$ cat src/rtl/uart_tx_byte_fifo.sv
// uart_tx_byte_fifo
// Elastic byte buffer placed in front of uart_tx. The upstream side looks like
// the uart_tx interface (start/data/busy) so a producer can burst characters;
// the downstream side launches queued bytes into uart_tx one at a time using
// the tx_start pulse / tx_busy handshake.
//
// Ports:
//   clk       - system clock, rising edge
//   rst_n     - synchronous active-low reset
//   in_data   - byte from producer, sampled when in_start=1
//   in_start  - one-cycle push strobe
//   in_busy   - FIFO full, producer must not push
//   flush     - synchronous clear of queued contents (wins over push)
//   out_data  - byte to uart_tx.tx_data, stable from launch to next launch
//   out_start - one-cycle pulse to uart_tx.tx_start
//   out_busy  - uart_tx.tx_busy
//   count     - occupancy 0..DEPTH
//   empty     - count == 0
//   overflow  - sticky, a push arrived while full
module uart_tx_byte_fifo #(
  parameter int DEPTH       = 32,
  parameter int ADDR_W      = 5,
  parameter int ACK_TIMEOUT = 4
) (
  input  logic              clk,
  input  logic              rst_n,
  input  logic [7:0]        in_data,
  input  logic              in_start,
  output logic              in_busy,
  input  logic              flush,
  output logic [7:0]        out_data,
  output logic              out_start,
  input  logic              out_busy,
  output logic [ADDR_W:0]   count,
  output logic              empty,
  output logic              overflow
);

  localparam int TMO_W = $clog2(ACK_TIMEOUT + 1);

  localparam logic [ADDR_W:0]   FULL_CNT = (ADDR_W + 1)'(DEPTH);
  localparam logic [ADDR_W:0]   CNT_ZERO = {(ADDR_W + 1){1'b0}};
  localparam logic [ADDR_W:0]   CNT_ONE  = {{ADDR_W{1'b0}}, 1'b1};
  localparam logic [ADDR_W-1:0] PTR_ZERO = {ADDR_W{1'b0}};
  localparam logic [ADDR_W-1:0] PTR_ONE  = {{(ADDR_W - 1){1'b0}}, 1'b1};
  localparam logic [TMO_W-1:0]  TMO_ZERO = {TMO_W{1'b0}};
  localparam logic [TMO_W-1:0]  TMO_ONE  = {{(TMO_W - 1){1'b0}}, 1'b1};
  localparam logic [TMO_W-1:0]  TMO_MAX  = TMO_W'(ACK_TIMEOUT);

  typedef enum logic [1:0] {
    ST_IDLE   = 2'd0,
    ST_LAUNCH = 2'd1,
    ST_ACK    = 2'd2,
    ST_DRAIN  = 2'd3
  } state_t;

  logic [7:0]        mem_r [DEPTH];
  logic [ADDR_W-1:0] wr_ptr_r;
  logic [ADDR_W-1:0] rd_ptr_r;
  logic [ADDR_W:0]   count_r;
  logic [ADDR_W:0]   count_nxt_s;
  logic              in_busy_r;
  logic              empty_r;
  logic              overflow_r;
  logic              out_start_r;
  logic [7:0]        out_data_r;
  logic [TMO_W-1:0]  tmo_r;
  logic [TMO_W-1:0]  tmo_nxt_s;
  logic [TMO_W-1:0]  tmo_inc_s;
  state_t            state_r;
  state_t            state_nxt_s;
  logic              full_s;
  logic              push_s;
  logic              launch_s;

  // Push/pop qualification and next occupancy.
  // Fullness uses the pre-edge count, so a push into a full FIFO is dropped
  // even when a pop happens in the same cycle. Launch is held off during a
  // flush so nothing leaves a queue that is being cleared.
  always_comb begin
    full_s      = (count_r == FULL_CNT);
    push_s      = in_start && !flush && !full_s;
    launch_s    = (state_r == ST_IDLE) && (count_r != CNT_ZERO) && !out_busy && !flush;
    count_nxt_s = count_r;
    if (flush) begin
      count_nxt_s = CNT_ZERO;
    end else begin
      case ({push_s, launch_s})
        2'b10:   count_nxt_s = count_r + CNT_ONE;
        2'b01:   count_nxt_s = count_r - CNT_ONE;
        default: count_nxt_s = count_r;
      endcase
    end
  end

  // Drain FSM next-state and ack-timeout counter.
  always_comb begin
    state_nxt_s = state_r;
    tmo_nxt_s   = tmo_r;
    tmo_inc_s   = tmo_r + TMO_ONE;
    case (state_r)
      ST_IDLE: begin
        if (launch_s) begin
          state_nxt_s = ST_LAUNCH;
        end else begin
          state_nxt_s = ST_IDLE;
        end
      end
      ST_LAUNCH: begin
        tmo_nxt_s   = TMO_ZERO;
        state_nxt_s = ST_ACK;
      end
      ST_ACK: begin
        if (out_busy) begin
          state_nxt_s = ST_DRAIN;
        end else begin
          // uart_tx never acknowledged: treat the byte as sent after the timeout
          tmo_nxt_s = tmo_inc_s;
          if (tmo_inc_s == TMO_MAX) begin
            state_nxt_s = ST_IDLE;
          end else begin
            state_nxt_s = ST_ACK;
          end
        end
      end
      ST_DRAIN: begin
        if (!out_busy) begin
          state_nxt_s = ST_IDLE;
        end else begin
          state_nxt_s = ST_DRAIN;
        end
      end
      default: begin
        state_nxt_s = ST_IDLE;
      end
    endcase
  end

  // Byte storage; contents are don't-care after reset so no reset here.
  always_ff @(posedge clk) begin
    if (push_s) begin
      mem_r[wr_ptr_r] <= in_data;
    end
  end

  // Pointers, occupancy, status flags, FSM and output registers.
  always_ff @(posedge clk) begin
    if (!rst_n) begin
      wr_ptr_r    <= PTR_ZERO;
      rd_ptr_r    <= PTR_ZERO;
      count_r     <= CNT_ZERO;
      in_busy_r   <= 1'b0;
      empty_r     <= 1'b1;
      overflow_r  <= 1'b0;
      out_start_r <= 1'b0;
      out_data_r  <= 8'h00;
      tmo_r       <= TMO_ZERO;
      state_r     <= ST_IDLE;
    end else begin
      if (flush) begin
        wr_ptr_r <= PTR_ZERO;
        rd_ptr_r <= PTR_ZERO;
      end else begin
        if (push_s) begin
          wr_ptr_r <= wr_ptr_r + PTR_ONE;
        end
        if (launch_s) begin
          rd_ptr_r <= rd_ptr_r + PTR_ONE;
        end
      end
      if (flush) begin
        overflow_r <= 1'b0;
      end else if (in_start && full_s) begin
        overflow_r <= 1'b1;
      end
      if (launch_s) begin
        out_data_r <= mem_r[rd_ptr_r];
      end
      // Status flags derive from the same next count so they always agree
      count_r     <= count_nxt_s;
      in_busy_r   <= (count_nxt_s == FULL_CNT);
      empty_r     <= (count_nxt_s == CNT_ZERO);
      out_start_r <= launch_s;
      tmo_r       <= tmo_nxt_s;
      state_r     <= state_nxt_s;
    end
  end

  assign in_busy   = in_busy_r;
  assign empty     = empty_r;
  assign count     = count_r;
  assign overflow  = overflow_r;
  assign out_start = out_start_r;
  assign out_data  = out_data_r;

endmodule
$ cat config.mk
export PLATFORM = asap7
export DESIGN_NAME = uart_tx_byte_fifo
export DESIGN_NICKNAME = d
export VERILOG_FILES = /design/src/rtl/uart_tx_byte_fifo.sv
export SDC_FILE = /design/constraint.sdc
export NUM_CORES = 1
export LEC_CHECK = 0
export ABC_CLOCK_PERIOD_IN_PS = 760
export BUFFER_PORTS_ARGS = -buffer_cell BUFx3_ASAP7_75t_R
export CORE_ASPECT_RATIO = 0.7
export CORE_MARGIN = 2
export CORE_UTILIZATION = 63
export CORNER = WC
export DETAILED_ROUTE_END_ITERATION = 10
export PLACE_DENSITY = 0.82
export SKIP_CTS_REPAIR_TIMING = 1
export SYNTH_ARGS = -nofsm -noshare
export SYNTH_HDL_FRONTEND = slang
export SYNTH_SLANG_ARGS = --single-unit
$ cat constraint.sdc
# times in ps, capacitances in fF
create_clock -name clk -period 760 [get_ports clk]
set_input_delay 38 -clock clk [delete_from_list [all_inputs] [get_ports clk]]
set_output_delay 38 -clock clk [all_outputs]
set_load 1 [all_outputs]
==> impl_metrics.csv, run 1 <==
group,metric,value,unit
global_route,track_usage,0.0979,
setup_path,path_class,"register to register",
clock_network,clock_path_buffers,3,
placed_design,finalWeightedCongestion,0.601,
route,wire_per_inst,2.38,µm
logic_synthesis,seq_area_frac_synth,0.414,
logic_synthesis,postSynthAreaPerCell,0.123,µm²
sta,tightest_slew,258,ps
clock_network,cts_num_sinks,289,
placed_design,placed_cell_area,199,µm²
setup_path,critPathMaxFanout,8,
cells_and_area,layout-drive-gt1-share,0.241,
sta,drv_slew,0,
sta,final-hold-violation-count,0,
floorplan,io_pins,31,
cells_and_area,antenna_cells,0,
clock_network,clock_latency,122,ps
floorplan,dieArea,485,µm²
pwr,p_leak,2780,nW
sta,worst_clock_skew,11.4,ps
global_route,grt_overflow_total,0,
setup_path,critPathSlowestCell,"FAx1",
placed_design,place_inst,1665,
logic_synthesis,ys_warn_count,1,
setup_path,cpPeakStageDelay,133,ps
clock_network,root_buffer,"BUFx8",
sta,finalCritPeriodShare,0.898,
placed_design,detailed_place_hpwl,2.61,mm
global_route,grt_pass1_vias,11657,
logic_synthesis,async_reset_ff_frac,0,
floorplan,start_util,0.640,
sta,achievable-frequency,1460,MHz
sta,finalSetupViolCount,0,
min_path,hp-start,"in_data[5]",
cells_and_area,areaGrowthSynthToFinish,2.06,%
min_path,hold_class,"input pin to register",
logic_synthesis,ys_types,35,
sta,fin_tns_setup,0,ps
route,antenna_left,0,
setup_path,endpoint_kind,"register",
route,drt_first_iter_violations,394,
logic_synthesis,syn_area,203,µm²
outcome,status,"finished, final reports clean",
global_route,grt_start_max_net_pins,97,
setup_path,worstReg2RegStart,"count[3]$_SDFF_PN0_",
flow_run,maxCapViolCount,0,
route,dr.pass1.iters,4,
route,wirelength,4.06,mm
clock_network,path_clk_slew,26,ps
cells_and_area,fin_nets,1599,
route,vias,13738,
logic_synthesis,postSynthCellCount,1655,
sta,fin_ws,77.2,ps
cells_and_area,final_util,0.654,
placed_design,dp_slack,86.6,ps
logic_synthesis,syn-num-nets,1669,
cells_and_area,final.fill_count,1604,
setup_path,crit_chain,"AND5x2 -> AO211x2 -> AND3x1 -> INVx1 -> FAx1 -> OR3x1 -> OAI22x1 -> OR3x1 -> AND5x2",
floorplan,die_h,19.0,µm
setup_path,arrival,782,ps
sta,max-slew-margin-rel,0.193,
setup_path,worstPathRequired,859,ps
logic_synthesis,synth-main-ff-cell,"DFFHQNx1",
logic_synthesis,ys_seq_elements,289,
sta,layout_min_cycle_time,683,ps
clock_network,cts_tree,"built",
route,viasPerCell,8.06,
placed_design,port_buffers,30,
sta,rsz0062_at_grt,"false",
clock_network,htreeDepth,1,
floorplan,die_x,25.5,µm
setup_path,cp-start-kind,"register",
floorplan,core,318,µm²
setup_path,startpoint,"count[3]$_SDFF_PN0_",
floorplan,std_cell_rows,55,
cells_and_area,fin_cells,1705,
route,drc_errors,0,
cells_and_area,design_area,208,µm²
pwr,powerDensity,3400,nW/µm²
global_route,grt_pass1_wl,6.24,mm
pwr,peakVddDrop,2.04,mV
clock_network,cts_buffers,17,
-- report_power, final --
group	total (W)	internal (W)	leakage, nW	switching (W)
logic	0.0000523	0.0000257	1720	0.0000249
clock network	0.000281	0.000157	158	0.000124
registers	0.000372	0.000366	901	0.00000558
total	0.000706	0.000548	2780	0.000155
-- flip-flops by register name (all words and copies together), names as in the netlist --
register   cells
mem_r        256
out_data       8
count          6
rd_ptr_r       5
wr_ptr_r       5
tmo_r          3
state_r        2
empty          1
in_busy        1
out_start      1
overflow       1
-- worst paths after layout --
path | end | slack, ps | cells past startpoint
max | in_busy$_SDFF_PN0_ | 77 | 9
max reg2reg | in_busy$_SDFF_PN0_ | 77 | 9
min reg2reg | mem_r[17][7]$_DFFE_PP_ | 97 | 2
min | mem_r[20][5]$_DFFE_PP_ | 4 | 2
-- cells in the final DEF, fill, tap and decap left out, drive strengths merged, types with 5 or more instances in the layout --
| cell type | instances |
|---|---|
| DFFHQN | 289 |
| NAND2 | 222 |
| AO21 | 192 |
| INV | 166 |
| NOR2 | 143 |
| OA211 | 133 |
| OA21 | 91 |
| OR3 | 90 |
| AND3 | 85 |
| BUF | 79 |
| AND2 | 50 |
| OR2 | 9 |
| AO32 | 9 |
| XNOR2 | 8 |
| OAI21 | 7 |
| OR4 | 5 |
-- final cells by class --
type                            count  area, µm²  share of cell area
Sequential cell                   289       84.3               0.406
Multi-Input combinational cell   1061        101               0.486
Inverter                          164       7.19              0.0346
Clock inverter                      2      0.292             0.00140
Tap cell                          110       3.21              0.0155
Clock buffer                       27       7.14              0.0344
Timing Repair Buffer               52       4.48              0.0216
-- worst max-delay path: cells and delay by family (launching register included) --
family / cells / cell delay, ps
fa+ha+maj: 1 / 133
flops: 1 / 116
buf+inv: 1 / 38
simple gates: 5 / 292
compound gates: 2 / 79
-- Yosys cell counts (3+ instances only) --
library cell    n  area share
AND2x2         46       0.020
BUFx4f          3      0.0017
XNOR2x2         7      0.0055
BUFx3          21      0.0090
AO21x1        192       0.083
NAND2x2         3      0.0022
AND4x1          4      0.0020
DFFHQNx1      289        0.41
OR4x1           5      0.0025
OAI21x1         7      0.0040
AND2x4          4      0.0029
INVx1         164       0.035
BUFx6f          4      0.0029
AO32x1          9      0.0052
AND3x1         84       0.036
OA21x2         91       0.046
OR3x1          90       0.039
NOR2x1        142       0.061
NAND2x1       219       0.094
OR2x2           9      0.0039
OA211x2       133       0.076
BUFx2         113       0.041
-- cell families after synthesis --
| kind of cell | synth area share |
|---|---|
| AOI/OAI and AO/OA | 0.219 |
| xor gates and xnor gates | 0.00717 |
| adders and majority gates | 0.00100 |
| buffers and inverters | 0.0894 |
| DFF | 0.414 |
| and+or+nand+nor | 0.269 |
-- routing by layer --
metal,global-route usage,routed length (µm),share of wire,up-vias
M7,0,0,0,-
M6,0,0,0,0
M5,0.0131,71,0.017,2
M4,0.0288,557,0.14,53
M3,0.182,1840,0.45,915
M2,0.254,1590,0.39,7441
M1,-,-,-,5327
-- metrics by stage --
stage | hold WS (ps) | total power [W]
final | 3.62 | 0.000706
after global routing | 0.243 | 0.000719
after floorplan | 67.2 | 0.000429
after detailed placement | 87.1 | 0.000435
after CTS | -44.4 | 0.000705
after global placement | 85.5 | 0.000434
(Power assumes the default switching activity.)
==> run 2, diff against run 1 <==
- CELL_PAD_IN_SITES_DETAIL_PLACEMENT: unset -> 0
- CELL_PAD_IN_SITES_GLOBAL_PLACEMENT: unset -> 1
- CORE_UTILIZATION: 63 -> 50
- PLACE_DENSITY: 0.82 -> unset
- PLACE_DENSITY_LB_ADDON: unset -> 0.1
==> run 2 against run 1 <==
  * Worst hold slack lost 3.2 ps
  * Combinational power grew 2%
  * Cell area shrank 0.13%
  * Fmax grew 0.99%
==> impl_metrics.csv, run 2 (same netlist as run 1, synthesis figures left out) <==
group,metric,value,unit
outcome,status,"finished, final reports clean",
cells_and_area,largest_register,"mem_r",
route,wirelength,4.42,mm
min_path,hold_depth,2,
cells_and_area,largest_reg_flops,256,
pwr,powerDensity,3340,nW/µm²
route,antenna_left,0,
floorplan,std_cell_rows,61,
setup_path,reg2reg_to,"in_busy$_SDFF_PN0_",
sta,achievable-frequency,1480,MHz
cells_and_area,multi_input_area,101,µm²
cells_and_area,regArea,84.3,µm²
route,wire_per_inst,2.57,µm
route,dr.pass1.iters,4,
floorplan,die_x,28.1,µm
pwr,peakVddDrop,1.62,mV
pwr,total_power,0.000691,W
floorplan,start_util,0.514,
pwr,p_leak,2760,nW
global_route,grt_overflow_total,0,
setup_path,worstPathRequired,862,ps
cells_and_area,areaGrowthSynthToFinish,1.94,%
cells_and_area,layout_common_cells,"DFFHQNx1, NAND2x1, AO21x1",
sta,final-hold-violation-count,0,
setup_path,path_class,"register to register",
cells_and_area,layout-drive-gt1-share,0.242,
clock_network,path_clk_slew,27,ps
clock_network,clock_latency,126,ps
setup_path,cpPeakStageDelay,115,ps
clock_network,htreeDepth,1,
cells_and_area,antenna_cells,0,
floorplan,core,396,µm²
clock_network,root_buffer,"BUFx8",
setup_path,crit_chain,"AND5x2 -> NAND2x1 -> AND3x1 -> INVx1 -> FAx1 -> INVx1 -> AND3x1 -> AND4x1 -> OR3x1 -> AO21x1 -> AND5x2",
route,drt_first_iter_violations,294,
route,wl_m3,1.92,mm
sta,finalCritPeriodShare,0.890,
min_path,hp-start,"in_data[5]",
placed_design,finalWeightedCongestion,0.575,
floorplan,dieArea,587,µm²
clock_network,cts_buffers,17,
sta,tightest_slew,289,ps
setup_path,r2r_slack,84,ps
placed_design,port_buffers,30,
min_path,hold_end,"mem_r[21][5]$_DFFE_PP_",
placed_design,dp_slack,92.0,ps
floorplan,io_pins,31,
min_path,hold_class,"input pin to register",
global_route,track_usage,0.0874,
sta,fin_ws,83.8,ps
floorplan,die_h,20.9,µm
route,viasPerCell,8.00,
clock_network,clock_path_buffers,3,
setup_path,ff2ff_path_depth,11,
setup_path,endpoint_kind,"register",
setup_path,worstReg2RegStart,"count[3]$_SDFF_PN0_",
setup_path,critPathSlowestCell,"DFFHQNx1",
global_route,grt_pass1_wl,6.62,mm
placed_design,detailed_place_hpwl,2.81,mm
global_route,grt_pass1_vias,11457,
route,drc_errors,0,
global_route,grt_start_max_net_pins,81,
setup_path,arrival,778,ps
clock_network,cts_num_sinks,289,
sta,finalSetupViolCount,0,
clock_network,cts_tree,"built",
sta,drv_slew,0,
sta,rsz0062_at_grt,"false",
sta,max-slew-margin-rel,0.0963,
route,m2_length,2.10,mm
route,wl_m4,334,µm
sta,worst_clock_skew,11.5,ps
sta,layout_min_cycle_time,676,ps
setup_path,critPathMaxFanout,8,
route,vias,13737,
setup_path,cp-start-kind,"register",
cells_and_area,layout_commonest_cell,"DFFHQNx1",
flow_run,maxCapViolCount,0,
cells_and_area,final.fill_count,2128,
cells_and_area,fin_nets,1600,
sta,fin_tns_setup,0,ps
-- run 2: through the flow --
step	hold slack (ps)	area, µm²	cells	utilization
finish	0.422	207	1718	0.524
global route	0.0621	207	1718	0.524
CTS	-44.5	207	1708	0.522
detailed placement	90.3	200	1679	0.505
global placement	88.1	200	1679	0.505
floorplan	67.2	203	1655	-
-- run 2: area by class of cell --
type / instances / area share
clock buffer: 28 / 0.0324
sequential: 289 / 0.407
clock inverter: 1 / 0.000703
tap: 122 / 0.0172
timing repair buffer: 53 / 0.0215
multi-input combinational: 1061 / 0.487
inverter: 164 / 0.0347
-- run 2: how the worst max path moves through the flow --
stage | slack [ps] | startpoint | endpoint
3_3_place_gp | 103 | count[3]$_SDFF_PN0_ | in_busy$_SDFF_PN0_
3_5_place_dp | 92 | count[3]$_SDFF_PN0_ | in_busy$_SDFF_PN0_
6_report | 84 | count[3]$_SDFF_PN0_ | in_busy$_SDFF_PN0_
4_1_cts | 91 | count[3]$_SDFF_PN0_ | in_busy$_SDFF_PN0_
2_1_floorplan | 127 | count[0]$_SDFF_PN0_ | in_busy$_SDFF_PN0_
5_1_grt | 69 | count[3]$_SDFF_PN0_ | in_busy$_SDFF_PN0_
-- run 2: worst max-delay path, delay by kind of cell, from the launching register on --
family	cells	cell delay, ps
simple gates	7	356
flops	1	115
buf+inv	2	75
fa+ha+maj	1	65
compound gates	1	40
-- run 2: where the power goes --
group	switching [W]	leakage [nW]	total [W]	internal, W
logic	0.0000257	1720	0.0000531	0.0000257
clock network	0.000124	143	0.000266	0.000142
registers	0.00000541	901	0.000372	0.000366
-- run 2: metal layers --
metal,up-vias,GRT usage,share of wire
M6,0,0,0
M3,625,0.160,0.43
M2,7725,0.241,0.48
M7,-,0,0
M1,5329,-,-
M4,58,0.0152,0.076
M5,0,0.00949,0.015
